--- src/rtl/calc_display_if.sv ---
// Bus between the calc result source and the 7-segment display driver.
// Bundles the result word, load strobe, format select and the display outputs.
interface calc_display_if;
    logic [15:0] value;
    logic        load;
    logic        dec_mode;
    logic [3:0]  an;
    logic [6:0]  seg;
    logic        dp;
    logic        busy;

    modport master (
        output value, load, dec_mode,
        input  an, seg, dp, busy
    );

    modport slave (
        input  value, load, dec_mode,
        output an, seg, dp, busy
    );
endinterface

--- src/rtl/calc_display.sv ---
// Shows a 16-bit result on a 4-digit multiplexed 7-segment display, as hex or as
// signed decimal converted by a sequential double-dabble engine.
module calc_display #(
    parameter int unsigned REFRESH_DIV = 16
) (
    input logic           clk,
    input logic           rst_n,
    calc_display_if.slave bus
);
    localparam int unsigned CW = (REFRESH_DIV > 1) ? $clog2(REFRESH_DIV) : 1;
    localparam logic [4:0] CodeBlank = 5'h10;
    localparam logic [4:0] CodeMinus = 5'h11;

    typedef enum logic [1:0] {StIdle, StConv, StCommit} state_t;

    state_t          state_q, state_d;
    logic [15:0]     mag_q, mag_d;
    logic [19:0]     bcd_q, bcd_d;
    logic [3:0]      iter_q, iter_d;
    logic            sign_q, sign_d;
    logic [3:0][4:0] dbuf_q, dbuf_d;
    logic [3:0][4:0] fmt;
    logic [19:0]     adj;
    logic [CW-1:0]   cnt_q;
    logic [1:0]      idx_q;
    logic [3:0]      an_q;
    logic [6:0]      seg_q;

    function automatic logic [6:0] seg_of(input logic [4:0] code);
        logic [6:0] s;
        case (code)
            5'h00:   s = 7'b1000000;
            5'h01:   s = 7'b1111001;
            5'h02:   s = 7'b0100100;
            5'h03:   s = 7'b0110000;
            5'h04:   s = 7'b0011001;
            5'h05:   s = 7'b0010010;
            5'h06:   s = 7'b0000010;
            5'h07:   s = 7'b1111000;
            5'h08:   s = 7'b0000000;
            5'h09:   s = 7'b0010000;
            5'h0A:   s = 7'b0001000;
            5'h0B:   s = 7'b0000011;
            5'h0C:   s = 7'b1000110;
            5'h0D:   s = 7'b0100001;
            5'h0E:   s = 7'b0000110;
            5'h0F:   s = 7'b0001110;
            5'h11:   s = 7'b0111111;
            default: s = 7'b1111111;
        endcase
        return s;
    endfunction

    // Scanning free-runs; an/seg are registered so they trail idx_q by one cycle.
    always_ff @(posedge clk or negedge rst_n) begin
        if (!rst_n) begin
            cnt_q <= '0;
            idx_q <= 2'd0;
            an_q  <= 4'b1110;
            seg_q <= 7'b1000000;
        end else begin
            if (cnt_q == CW'(REFRESH_DIV - 1)) begin
                cnt_q <= '0;
                idx_q <= idx_q + 2'd1;
            end else begin
                cnt_q <= cnt_q + CW'(1);
            end
            an_q  <= ~(4'b0001 << idx_q);
            seg_q <= seg_of(dbuf_q[idx_q]);
        end
    end

    // Double-dabble correction of every BCD nibble before the shift.
    always_comb begin
        adj = bcd_q;
        for (int k = 0; k < 5; k++) begin
            if (bcd_q[4*k +: 4] >= 4'd5) adj[4*k +: 4] = bcd_q[4*k +: 4] + 4'd3;
        end
    end

    // Decimal formatting of the finished BCD value.
    always_comb begin
        int msd;
        fmt = '0;
        msd = 0;
        for (int k = 1; k < 4; k++) begin
            if (bcd_q[4*k +: 4] != 4'd0) msd = k;
        end
        if (bcd_q[19:16] != 4'd0 || (sign_q && bcd_q[15:12] != 4'd0)) begin
            fmt = {4{CodeMinus}};
        end else begin
            for (int k = 0; k < 4; k++) begin
                if (k > msd) fmt[k] = CodeBlank;
                else         fmt[k] = {1'b0, bcd_q[4*k +: 4]};
                if (sign_q && k == msd + 1) fmt[k] = CodeMinus;
            end
        end
    end

    always_comb begin
        state_d = state_q;
        mag_d   = mag_q;
        bcd_d   = bcd_q;
        iter_d  = iter_q;
        sign_d  = sign_q;
        dbuf_d  = dbuf_q;
        if (bus.load) begin
            // A load always wins, aborting any conversion in flight.
            if (bus.dec_mode) begin
                sign_d  = bus.value[15];
                mag_d   = bus.value[15] ? (~bus.value + 16'd1) : bus.value;
                bcd_d   = '0;
                iter_d  = '0;
                state_d = StConv;
            end else begin
                dbuf_d  = {{1'b0, bus.value[15:12]}, {1'b0, bus.value[11:8]},
                           {1'b0, bus.value[7:4]},   {1'b0, bus.value[3:0]}};
                state_d = StIdle;
            end
        end else begin
            case (state_q)
                StIdle: ;
                StConv: begin
                    {bcd_d, mag_d} = {adj[18:0], mag_q, 1'b0};
                    iter_d         = iter_q + 4'd1;
                    if (iter_q == 4'd15) state_d = StCommit;
                end
                StCommit: begin
                    dbuf_d  = fmt;
                    state_d = StIdle;
                end
                default: state_d = StIdle;
            endcase
        end
    end

    always_ff @(posedge clk or negedge rst_n) begin
        if (!rst_n) begin
            state_q <= StIdle;
            mag_q   <= '0;
            bcd_q   <= '0;
            iter_q  <= '0;
            sign_q  <= 1'b0;
            dbuf_q  <= '0;
        end else begin
            state_q <= state_d;
            mag_q   <= mag_d;
            bcd_q   <= bcd_d;
            iter_q  <= iter_d;
            sign_q  <= sign_d;
            dbuf_q  <= dbuf_d;
        end
    end

    assign bus.an   = an_q;
    assign bus.seg  = seg_q;
    assign bus.dp   = 1'b1;
    assign bus.busy = (state_q != StIdle);
endmodule

--- src/flat_wrapper.sv ---
// flat-port wrapper written by rule: the top's interface ports become plain ports
module calc_display_flat 
#(
    parameter int unsigned REFRESH_DIV = 16
)
  (clk, rst_n, bus_value, bus_load, bus_dec_mode, bus_an, bus_seg, bus_dp, bus_busy);
  calc_display_if bus_i ();
  input logic clk;
  input logic rst_n;
  input wire logic [$bits(bus_i.value)-1:0] bus_value;
  input wire logic [$bits(bus_i.load)-1:0] bus_load;
  input wire logic [$bits(bus_i.dec_mode)-1:0] bus_dec_mode;
  output wire logic [$bits(bus_i.an)-1:0] bus_an;
  output wire logic [$bits(bus_i.seg)-1:0] bus_seg;
  output wire logic [$bits(bus_i.dp)-1:0] bus_dp;
  output wire logic [$bits(bus_i.busy)-1:0] bus_busy;
  assign bus_i.value = bus_value;
  assign bus_i.load = bus_load;
  assign bus_i.dec_mode = bus_dec_mode;
  assign bus_an = bus_i.an;
  assign bus_seg = bus_i.seg;
  assign bus_dp = bus_i.dp;
  assign bus_busy = bus_i.busy;
  calc_display #(.REFRESH_DIV(REFRESH_DIV)) u_core (.clk(clk), .rst_n(rst_n), .bus(bus_i));
endmodule
--- config.mk ---
export PLATFORM = asap7
export DESIGN_NAME = calc_display_flat
export DESIGN_NICKNAME = d
export VERILOG_FILES = /design/src/rtl/calc_display_if.sv /design/src/rtl/calc_display.sv /design/src/flat_wrapper.sv
export SDC_FILE = /design/constraint.sdc
export NUM_CORES = 1
export LEC_CHECK = 0
export BUFFER_PORTS_ARGS = -buffer_cell BUFx4_ASAP7_75t_R
export CAP_MARGIN = 15
export CORE_ASPECT_RATIO = 1.25
export CORE_MARGIN = 2
export CORE_UTILIZATION = 35
export CORNER = BC
export CTS_CLUSTER_SIZE = 14
export DETAILED_ROUTE_END_ITERATION = 7
export GPL_ROUTABILITY_DRIVEN = 0
export GPL_TIMING_DRIVEN = 0
export PLACE_DENSITY = 0.62
export SLEW_MARGIN = 5
export SYNTH_ARGS = -nofsm -noshare
export SYNTH_HDL_FRONTEND = slang
export SYNTH_SLANG_ARGS = --single-unit
--- constraint.sdc ---
# times in ps, capacitances in fF
create_clock -name clk -period 200 [get_ports clk]
set_input_delay 20 -clock clk [delete_from_list [all_inputs] [get_ports clk]]
set_output_delay 20 -clock clk [all_outputs]
set_load 2 [all_outputs]
## Yosys cells after proc, flatten, opt, wreduce, memory -nomap -nowiden

Memories as Yosys holds them, arrays and structs flattened. A register that Yosys moved wholly into a read port is not among the register bits.
Index checks and enable logic that the tools add are counted.

| word-level totals | value |
|---|---|
| bits in registers | 73 |
| bits in latches | 0 |
| RAM bits | 0 |
| ROM bits | 224 |
| output and inout port bits | 13 |
| logic and storage cells | 104 |
| memories kept | 1 |

| operators by class | value |
|---|---|
| $add $sub $neg | 10 |
| multiply operators | 0 |
| divide/modulo/power cells | 0 |
| order comparisons | 10 |
| equality and inequality tests | 11 |
| shift operators | 1 |
| multiplexer cells | 37 |
| bitwise operators | 2 |
| reductions and logical operators | 20 |

Memories:

| memory | depth | bits a word | read ports | clocked after memory_dff | wr ports | RTL line | RTL |
|---|---|---|---|---|---|---|---|
| (name not given) | 32 | 7 | 1 | 1 | 0 | calc_display.sv:31 | `case (code)` |

Operators with widths:

| kind | number |
|---|---|
| two-way mux 20 bit | 7 |
| equality test 3 x 32 -> 1 bit, first input constant | 2 |
| two-way mux 16 bit | 4 |
| two-way mux 5 bit | 9 |
| equality test 2 x 32 -> 1 bit, first input constant | 1 |
| zero test 32 bit | 1 |
| two-way mux 4 bit | 8 |
| >= comparator 4 x 3 -> 1 bit, second input constant | 5 |
| adder 16 x 1 -> 16 bit, second input constant | 1 |
| adder 4 x 2 -> 4 bit, second input constant | 4 |
| NOT 16 bit | 1 |
| nonzero test 4 bit | 4 |
| binary-select mux 5 bit (select 2 bit) | 1 |
| adder 4 x 1 -> 4 bit, second input constant | 2 |
| equality test 4 bit, second input constant | 2 |
| two-way mux 2 bit | 4 |
| AND reduction 2 bit | 4 |
| nonzero test 2 bit | 3 |
| logical AND 1 bit | 5 |
| greater-than comparator 1 x 2 -> 1 bit, first input constant | 2 |
| greater-than comparator 2 bit, first input constant | 2 |
| != test 2 bit, second input constant | 2 |
| NOT 4 bit | 1 |
| one-hot mux 2 bit (2 select lines) | 1 |
| other kinds (14) | 15 |

## Depth between registers and ports, before layout

Gate-level depths: netlist of the first run.

| logic depth | value |
|---|---|
| depth in word-level cells | 11 |
| mapped depth | 7 |
| depth with buffers taken out | 5 |

## Worst setup path after synthesis of the first run

OpenSTA, ideal clock, no wires.

| timing path | value |
|---|---|
| path kind | reg-to-reg |
| start | reg u_core.idx_q[0] |
| end | reg u_core.seg_q[3] (netlist: u_core.bus.seg[3]) |
| setup time | 6.3 ps |
| arrival time | 187.5 ps |
| required time | 193.7 ps |
| path slack | 6.2 ps |
| cell stages (with the launch flop) | 7 |
| clock period less this slack | 193.8 ps |
| cells stage by stage | DFFASRHQNx1 BUFx6f AND2x2 AO211x2 OA211x2 AND3x1 OR5x1 |

| between the ends | value |
|---|---|
| longest elaborated chain between the ends | 2 |

RTL lines:

| what | RTL line | RTL |
|---|---|---|
| start: declaration | calc_display.sv:25 | `logic [1:0] idx_q;` |
| start signal: assignment | calc_display.sv:64 | `idx_q <= idx_q + 2'd1;` |
| binary-select mux 5 bit (select 2 bit) | calc_display.sv:69 | `seg_q <= seg_of(dbuf_q[idx_q]);` |
| two-way mux 5 bit (not written as such) | calc_display.sv:69 |  |
| end: declaration | calc_display.sv:27 | `logic [6:0] seg_q;` |

No other way between the ends. The select of a mux whose other input is x is not followed.
A chain may end at the register's enable or synchronous reset.

## Final worst setup path of the first run

Ends and elaborated chain as after synthesis.

==> reports/qor.yml, run 1 <==
floorplan:
  core_um2: 198.7
  rows: 58
  ios: 33
  dieArea_um2: 334.6
  die_h_um: 19.96
  die_w_um: 16.77
  initial_utilization_pct: 35.88
clock_network:
  htreeDepth: 3
  cts-root-buf: "BUFx4"
  clk_pin_slew_ps: 21
  cts_tree: "built"
  cts_num_sinks: 80
  cts-buffers-inserted: 9
  cts_buffer_depth: 2
  clock_latency_ps: 50
route:
  vias_per_cell: 7.049
  drc: 0
  dr.pass1.iters: 4
  wire_per_inst_um: 2.078
  m4_length_um: 119
  routed.top_layer: "M6"
  wirelength_mm: 1.567
  vias: 5315
  wl_m3_um: 830
  wl_m2_um: 573
  drt_iter0_drc: 143
  ant_nets: 0
layout:
  antenna_cells: 0
  nNetsFinal: 653
  final_area_um2: 85.69
  drive_gt1_share_pct: 31.66
  areaGrowthSynthToFinish_pct: 20.18
global_route:
  grt_max_degree: 81
  grt_pass1_wl_mm: 2.490
  overflow: 0
  grt_usage_pct: 5.663
  grt_pass1_vias: 4912
pwr:
  combPwrFrac_pct: 29.5
  vdd_drop_max_mv: 4.895
  power.leakage_nw: 42.63
  power_switching_w: 0.0005306
  seq_power_share_pct: 42.4
  p_sw_share_pct: 37.59
  internal-power_w: 0.0008807
  p_per_area_nw_per_um2: 16470
  clkPwrFrac_pct: 28.1
critical_path:
  worst-path-buf-inv: 3
  cp_slowest_cell: "DFFASRHQNx1"
  cpPeakStageDelay_ps: 42
  arrival_ps: 246
  worst-r2r-setup-slack_ps: 2
  required_ps: 248
  crit_top_cell: "BUFx3"
  critical_path_class: "reg -> reg"
  critical-path-top-delay-family: "simple AND/OR/NAND/NOR gates"
  cp-start-kind: "flip-flop"
  cp_cell_sequence: "BUFx3 -> BUFx6f -> BUFx3 -> NAND2x1 -> OA211x2 -> OR2x6 -> AND4x1 -> OR5x1"
  cp_max_fo: 6
  end_kind: "flip-flop"
placement:
  hpwlAfterDp_mm: 1.147
  place_area_um2: 81.14
  post-place-ws_ps: -12.73
  port_buffers: 29
yosys:
  synthFlopType: "DFFASRHQNx1"
  yosysWarnings: 1
  ys_top_cells_by_area: "DFFASRHQNx1 (43%), NAND2x1 (4.8%), AO21x1 (4.7%), OA21x2 (4.0%), OA211x2 (3.8%)"
  synthesis.area_um2: 71.30
  yosysTopAreaCell: "DFFASRHQNx1"
  seq_area_frac_synth_pct: 42.54
  syn_inst: 494
  async_flop_share_pct: 100.0
  post-synth-top-count-cell: "DFFASRHQNx1"
  synth_top_area_share_pct: 42.54
  synth_area_per_cell_um2: 0.1443
  ys_types: 40
  ys_ff_latch: 80
  synthTopCellsByCount: "DFFASRHQNx1 (80), INVx1 (56), NAND2x1 (39)"
timing:
  worst_pin_slew_ps: 174.8
  setup_slack_ps: 1.877
  clock_skew_ps: 4.112
  hold_violations: 0
  max_slew_margin_pct: 45.38
  hold_ws_ps: 3.064
  slew_viol_final: 0
  rsz0062_at_grt: "yes"
  period_share_pct: 99.06
  setup_viol: 0
  fmax_mhz: 5047
  finalCriticalPeriod_ps: 198.1
min_path:
  hp-class: "in -> reg"
job:
  maxCapViolCount: 0
outcome:
  status: "finished clean"
[timing repair]
item / 4_1_cts / 5_1_grt
hold buffers: 5 / 3
cloned: 1 / 0
gates resized for setup: 10 / 11
hold endpoints to repair: 5 / 14
endpoints found under the setup margin: 25 / 30
pin swaps: 2 / 4
setup buffers: 11 / 0
[power by group through the flow]
stage          Clock (W)  Combinational (W)  Sequential, W
2_1_floorplan          0           0.000309       0.000604
3_3_place_gp           0           0.000394       0.000611
3_5_place_dp           0           0.000396       0.000612
4_1_cts         0.000405           0.000412       0.000597
5_1_grt         0.000425           0.000436       0.000602
6_report        0.000397           0.000416       0.000598
[worst min-delay path, stage by stage]
cell      delay (ps)
BUFx4             18
XNOR2x2           17
AOI221x1          11
[area by class of cell]
| cell class | instances | area, um^2 |
|---|---|---|
| buffer | 35 | 2.887 |
| clock buffer | 9 | 0.9185 |
| clock inverter | 7 | 1.371 |
| fill | 993 | 113.0 |
| inverter | 57 | 2.537 |
| multi-input combinational | 320 | 36.07 |
| sequential | 80 | 30.33 |
| tap | 116 | 3.383 |
| tie | 81 | 3.543 |
| timing repair buffer | 49 | 4.651 |
[stage by stage]
stage | utilization [%] | cells | TNS (ps) | total power [W]
floorplan | - | 574 | 0 | 0.0009125
global placement | 40.83 | 719 | -94.28 | 0.001005
detailed placement | 40.83 | 719 | -99.14 | 0.001008
CTS | 42.90 | 752 | 0 | 0.001413
global route | 43.12 | 754 | -7.054 | 0.001462
finish | 43.12 | 754 | 0 | 0.001411
[sequential cells by signal, indices dropped and copies added, names as in the netlist]
| name | count |
|---|---|
| u_core.bcd_q | 20 |
| u_core.bus.an | 4 |
| u_core.bus.seg | 7 |
| u_core.cnt_q | 4 |
| u_core.dbuf_q | 20 |
| u_core.idx_q | 2 |
| u_core.iter_q | 4 |
| u_core.mag_q | 16 |
| u_core.sign_q | 1 |
| u_core.state_q | 2 |
[metal layers]
metal | global-route usage, % | up-vias
M6 | 0 | 0
M4 | 1.433 | 41
M1 | - | 1953
M7 | 0 | -
M3 | 12.46 | 278
M2 | 11.70 | 3040
M5 | 1.746 | 3
[cell families after synthesis]
family,after synthesis,share of synthesized area [%]
buf+inv,93,7.423
fa+ha+maj,1,0.1840
compound gates,175,30.02
other cells,1,0.06135
simple gates,132,17.08
flops,80,42.54
xor+xnor,12,2.699
[path summary, 6_finish.rpt]
kind | from | to | cells after the start
hold / removal | bus_value[8] | u_core.mag_q[8] | 3
setup reg to reg | u_core.idx_q[0] | u_core.bus.seg[3] | 8
hold reg to reg | u_core.mag_q[15] | u_core.bcd_q[0] | 1
max in group asynchronous | rst_n | u_core.bus.an[1] | 2
min in group asynchronous | rst_n | u_core.bus.seg[1] | 2
setup / recovery | u_core.idx_q[0] | u_core.bus.seg[3] | 8
[layout by cell type, fill, tap and decap left out, types with 3 or more instances in the layout]
master / count
OR4x1: 7
AND2x4: 5
XOR2x2: 4
AND4x1: 8
INVx1: 55
OA211x2: 23
AND2x2: 8
OAI21x1: 18
BUFx2: 30
DFFASRHQNx1: 80
OR3x1: 17
AO221x1: 16
BUFx4: 38
AO21x1: 38
TIEHIx1: 81
AO32x1: 5
NAND2x1: 39
OA21x2: 28
OR2x2: 6
AOI22x1: 3
NOR2x1: 13
OR5x1: 4
XNOR2x2: 8
AO211x2: 6
AOI211x1: 9
AO22x1: 4
BUFx6f: 3
AND3x1: 17
AOI21x1: 11
OAI22x1: 8
BUFx3: 21
Note: power is estimated with default switching activity, not from simulation.
==> inputs of run 2 (changes only) <==
MAX_ROUTING_LAYER = M5   (was default)
==> run 2 against run 1 <==
Compared with the run above:
- register-to-register slack about the same
- first-iteration DRC count is 15% lower
- sequential share of layout area is essentially flat
- wire length grew 0.19%
- via count down 0.70%
- largest cell class unchanged
- highest routed layer is now M5
==> reports/qor.yml, run 2 (synthesis results as in run 1) <==
outcome:
  status: "finished clean"
clock_network:
  cts_num_sinks: 80  # unchanged
  htreeDepth: 3  # unchanged
  cts-buffers-inserted: 9  # unchanged
  clock_latency_ps: 50  # about the same
  cts_tree: "built"
  clk_pin_slew_ps: 23  # about the same
  cts-root-buf: "BUFx4"
  cts_buffer_depth: 2  # unchanged
route:
  dr.pass1.iters: 4  # unchanged
  wl_m2_um: 565  # -1.4%
  wire_per_inst_um: 2.082  # +0.19%
  m4_length_um: 132  # +11%
  vias: 5278  # -0.70%
  drc: 0  # unchanged
  wl_m3_um: 830  # unchanged
  drt_iter0_drc: 122  # -15%
  vias_per_cell: 7.000  # -0.70%
  wirelength_mm: 1.570  # +0.19%
  ant_nets: 0  # unchanged
  routed.top_layer: "M5"
layout:
  layout_commonest_cell: "TIEHIx1"
  final_util_pct: 43.10  # about the same
  nNetsFinal: 653  # unchanged
  areaGrowthSynthToFinish_pct: 20.12  # about the same
  largest_registers: "u_core.bcd_q (20), u_core.dbuf_q (20), u_core.mag_q (16)"
  drive_gt1_share_pct: 31.50  # -0.16 points
  final_area_um2: 85.64  # about the same
  antenna_cells: 0  # unchanged
  final_cell_mix: "TIEHIx1 (81), DFFASRHQNx1 (80), INVx1 (56)"
critical_path:
  crit_top_cell: "BUFx3"
  cp-start-kind: "flip-flop"
  required_ps: 248  # about the same
  worstRegToRegCells: 8  # unchanged
  cp_cell_sequence: "BUFx3 -> BUFx6f -> BUFx3 -> NAND2x1 -> OA211x2 -> OR2x6 -> AND4x1 -> OR5x1"
  worst-r2r-setup-slack_ps: 1  # about the same
  end_kind: "flip-flop"
  cp_max_fo: 6  # unchanged
  cpPeakStageDelay_ps: 42  # about the same
  cp_slowest_cell: "DFFASRHQNx1"
  arrival_ps: 246  # about the same
  r2r_end: "u_core.bus.seg[3]"
  critical_path_class: "reg -> reg"
  r2r-start: "u_core.idx_q[0]"
placement:
  port_buffers: 29  # unchanged
  place_area_um2: 81.14  # unchanged
  hpwlAfterDp_mm: 1.147  # unchanged
timing:
  period_share_pct: 99.39  # +0.33 points
  fmax_mhz: 5031  # -0.33%
  rsz0062_at_grt: "yes"
  slew_viol_final: 0  # unchanged
  max_slew_margin_pct: 46.53  # +1.2 points
  hold_ws_ps: 2.823  # -0.2414 ps
  hold_violations: 0  # unchanged
  setup_viol: 0  # unchanged
  clock_skew_ps: 4.438  # +0.3261 ps
  finalCriticalPeriod_ps: 198.8  # +0.6618 ps
  worst_pin_slew_ps: 171.1  # -3.681 ps
min_path:
  hp-class: "in -> reg"
  min_from: "bus_value[10]"
  holdPathStages: 4  # +1
  holdPathEnd: "u_core.mag_q[10]"
pwr:
  clkPwrFrac_pct: 28.2  # about the same
  p_sw_share_pct: 37.60  # about the same
  combPwrFrac_pct: 29.5  # about the same
  internal-power_w: 0.0008806  # about the same
  seq_power_share_pct: 42.3  # about the same
  power.leakage_nw: 42.52  # -0.26%
  power_switching_w: 0.0005306  # about the same
  p_per_area_nw_per_um2: 16480  # about the same
  vdd_drop_max_mv: 4.904  # +0.19%
global_route:
  grt_pass1_vias: 4923  # +0.22%
  grt_pass1_wl_mm: 2.485  # -0.20%
  grt_max_degree: 81  # unchanged
  grt_usage_pct: 7.380  # +1.7 points
  overflow: 0  # unchanged
job:
  maxCapViolCount: 0  # unchanged
floorplan:
  dieArea_um2: 334.6  # unchanged
  die_h_um: 19.96  # unchanged
  initial_utilization_pct: 35.88  # unchanged
  rows: 58  # unchanged
  core_um2: 198.7  # unchanged
  ios: 33  # unchanged
  die_w_um: 16.77  # unchanged
[run 2: cell types whose count changed in the layout (fill, tap and decap cells not counted)]
cell,delta
BUFx2,+2
BUFx3,-2
INVx1,+1
INVx2,-1
[run 2: final cells by class]
cell class                 instances  area (um^2)
multi-input combinational        320        36.07
fill                             995        113.1
sequential                        80        30.33
tap                              116        3.383
inverter                          57        2.522
buffer                            35        2.858
clock buffer                       9       0.9185
clock inverter                     7        1.371
tie                               81        3.543
timing repair buffer              49        4.651
[run 2: how the worst max path moves through the flow]
stage / start / endpoint / slack [ps] / depth (start not counted)
2_1_floorplan: u_core.idx_q[0] / u_core.bus.seg[3] / 6 / 6
6_report: u_core.idx_q[0] / u_core.bus.seg[3] / 1 / 8
3_5_place_dp: u_core.state_q[1] / u_core.bcd_q[18] / -13 / 7
4_1_cts: u_core.state_q[0] / u_core.dbuf_q[5] / 0.7 / 7
5_1_grt: u_core.idx_q[0] / u_core.bus.seg[6] / -4 / 8
3_3_place_gp: u_core.state_q[1] / u_core.bcd_q[18] / -11 / 7
[run 2: metal layers]
layer / vias up / global-route usage [%]
M1: 1953 / -
M2: 3005 / 11.58
M3: 286 / 12.50
M4: 34 / 1.526
M5: 0 / 1.722
M6: 0 / -
M7: - / -
[run 2: power groups by stage]
| stage | Combinational (W) | Clock, W | Sequential, W |
|---|---|---|---|
| global placement | 0.000394 | 0 | 0.000611 |
| finish | 0.000416 | 0.000398 | 0.000598 |
| CTS | 0.000412 | 0.000405 | 0.000597 |
| global route | 0.000435 | 0.000424 | 0.000602 |
| floorplan | 0.000309 | 0 | 0.000604 |
| detailed placement | 0.000396 | 0 | 0.000612 |
[run 2: what timing repair did]
| action | CTS | global route |
|---|---|---|
| gates cloned | 1 | 0 |
| setup buffers | 11 | 0 |
| endpoints found under the hold margin | 5 | 14 |
| endpoints found under the setup margin | 25 | 29 |
| resized for setup | 10 | 8 |
| hold buffers | 5 | 3 |
| pin swaps | 2 | 4 |
[run 2: worst max-delay path, delay by kind of cell, from the launching register on]
kind            cells  cell delay, ps
simple gates        4              73
buf+inv             3              47
flops               1              42
compound gates      1              33
[run 2: metrics by stage]
step                cells  worst slack [ps]  power [W]  TNS [ps]
floorplan             574             6.182  0.0009125         0
global placement      719            -11.39   0.001005    -94.98
detailed placement    719            -12.80   0.001008    -99.85
CTS                   752            0.6593   0.001413         0
global route          754            -3.766   0.001461    -7.247
finish                754             1.215   0.001411         0
==> inputs of run 3 (changes only) <==
PLACE_DENSITY = default   (was 0.62)
==> run 3 against run 2 <==
Compared with the run above:
- the flow now finishes with violations (negative setup slack)
- worst hold slack got worse by 0.58 ps
- combinational power decreased by 2%
- non-clock buffer count decreased by 6
- via count decreased by 2.1%
- utilization decreased by 0.46 points
- wire length decreased by 1.6%
- critical endpoint unchanged
- largest cell class unchanged
==> reports/qor.yml, run 3 (synthesis results as in run 1) <==
outcome:
  status: "complete, but fails checks"
  violations: "negative setup slack"
global_route:
  grt_pass1_vias: 4664  # -5.3%
  m2_usage_pct: 11.97  # +0.39 points
  grt_use_m4_pct: 1.596  # +0.070 points
  grt_usage_pct: 7.219  # -0.16 points
  grt_max_degree: 81  # unchanged
  overflow: 0  # unchanged
  grt_pass1_wl_mm: 2.433  # -2.1%
  use_m3_pct: 11.74  # -0.75 points
  grt.busiest_layer: "M2"
pwr:
  p_total_w: 0.001430  # +1.3%
  p_per_area_nw_per_um2: 16880  # +2.4%
  power.leakage_nw: 41.90  # -1.5%
  vdd_drop_max_mv: 4.340  # -12%
critical_path:
  cpPeakStageDelay_ps: 51  # +9 ps
  cp-start-kind: "flip-flop"
  critical-path-top-delay-family: "compound AO/OA/AOI/OAI gates"
  worst-path-buf-inv: 2  # -1
  cp_slowest_cell: "DFFASRHQNx1"
  cp_max_fo: 6  # unchanged
  required_ps: 244  # -3 ps
  end_kind: "flip-flop"
  arrival_ps: 249  # +2 ps
  cp_cell_sequence: "BUFx6f -> BUFx6f -> NAND2x2 -> OA211x2 -> OA211x2 -> AND3x1 -> OR5x1"
  critical_path_class: "reg -> reg"
placement:
  hpwlAfterDp_mm: 1.148  # about the same
  place_inst: 719  # unchanged
  place_area_um2: 81.14  # unchanged
  post-place-ws_ps: -12.15  # +0.6414 ps
  port_buffers: 29  # unchanged
floorplan:
  rows: 58  # unchanged
  ios: 33  # unchanged
  die_h_um: 19.96  # unchanged
  core_um2: 198.7  # unchanged
  die_w_um: 16.77  # unchanged
  initial_utilization_pct: 35.88  # unchanged
  dieArea_um2: 334.6  # unchanged
layout:
  layout_commonest_cell: "TIEHIx1"
  final_cells: 748  # -0.80%
  largest_registers: "u_core.bcd_q (20), u_core.dbuf_q (20), u_core.mag_q (16)"
  final_area_um2: 84.72  # -1.1%
  fill_cells: 978  # -1.7%
  nNetsFinal: 647  # -0.92%
  drive_gt1_share_pct: 31.01  # -0.49 points
  final_cell_mix: "TIEHIx1 (81), DFFASRHQNx1 (80), INVx1 (55)"
  antenna_cells: 0  # unchanged
  areaGrowthSynthToFinish_pct: 18.83
clock_network:
  cts_buffer_depth: 2  # unchanged
  cts-root-buf: "BUFx4"
  cts-buffers-inserted: 9  # unchanged
  clk_pin_slew_ps: 20  # -3 ps
  htreeDepth: 3  # unchanged
  cts_num_sinks: 80  # unchanged
  cts_tree: "built"
  clock_latency_ps: 49  # -2 ps
min_path:
  hp-class: "in -> async"
timing:
  max_slew_margin_pct: 43.39  # -3.1 points
  worst_pin_slew_ps: 181.2  # +10.07 ps
  setup_viol: 1  # +1
  clock_skew_ps: 2.806  # -1.631 ps
  fmax_mhz: 4895  # -2.7%
  rsz0062_at_grt: "yes"
  hold_violations: 0  # unchanged
  slew_viol_final: 0  # unchanged
  finalCriticalPeriod_ps: 204.3  # +5.524 ps
  setup_slack_ps: -4.310  # -5.524 ps
  period_share_pct: 102.2  # +2.8 points
  hold_ws_ps: 2.243  # -0.5796 ps
job:
  maxCapViolCount: 0  # unchanged
route:
  vias: 5169  # -2.1%
  wire_per_inst_um: 2.066  # -0.80%
  drc: 0  # unchanged
  wirelength_mm: 1.545  # -1.6%
  drt_iter0_drc: 130  # +6.6%
  vias_per_cell: 6.910  # -1.3%
  dr.pass1.iters: 4  # unchanged
  ant_nets: 0  # unchanged
## run 3: report_power, final
group          switching, W  internal (W)
clock network      0.000233      0.000191
logic              0.000212      0.000196
registers         0.0000568      0.000541
total              0.000502      0.000928
## run 3: metal layers
layer  vias up  wire length [um]  part of all wire, %
M5           0                39                  2.5
M6           0                 0                    0
M2        2922               565                   37
M4          32               125                  8.1
M7           -                 0                    0
M1        1941                 -                    -
M3         274               814                   53
## run 3: stage by stage
stage,setup TNS (ps),utilization [%]
2_1_floorplan,0,-
6_report,-4.310,42.63
5_1_grt,-18.07,42.63
3_5_place_dp,-102.7,40.83
3_3_place_gp,-116.9,40.83
4_1_cts,-4.013,42.16
## run 3: layout make-up
class                           count  area (um^2)  share of cell area, %
Inverter                           57        2.537                  2.994
Buffer                             35        2.872                  3.390
Sequential cell                    80        30.33                  35.79
Clock buffer                       11        1.385                  1.635
Timing Repair Buffer               43        4.170                  4.922
Tap cell                          116        3.383                  3.992
Tie cell                           81        3.543                  4.182
Clock inverter                      5       0.6415                 0.7572
Multi-Input combinational cell    320        35.87                  42.33
## run 3: repair_timing
item / in CTS / in global routing
setup buffers: 2 / 7
hold endpoints to repair: 6 / 0
hold buffers: 5 / 0
endpoints found under the setup margin: 13 / 27
pin swaps: 1 / 9
resized for setup: 4 / 14
## run 3: path summary, 6_finish.rpt
check / from / to / slack, ps / cells after the start
worst max register to register: u_core.idx_q[0] / u_core.bus.seg[3] / -4 / 7
worst max-delay path: u_core.idx_q[0] / u_core.bus.seg[3] / -4 / 7
worst min register to register: u_core.mag_q[15] / u_core.bcd_q[0] / 38 / 1
min in group clk: bus_value[8] / u_core.mag_q[8] / 3 / 3
worst min-delay path: rst_n / u_core.bus.an[0] / 2 / 2
max in group asynchronous: rst_n / u_core.iter_q[1] / 147 / 2
## run 3: worst register-to-register path, stage delays in order, from the launching register on
cell and delay, ps:
DFFASRHQNx1 51, BUFx6f 18, BUFx6f 14, NAND2x2 7, OA211x2 33, OA211x2 31
AND3x1 17, OR5x1 29
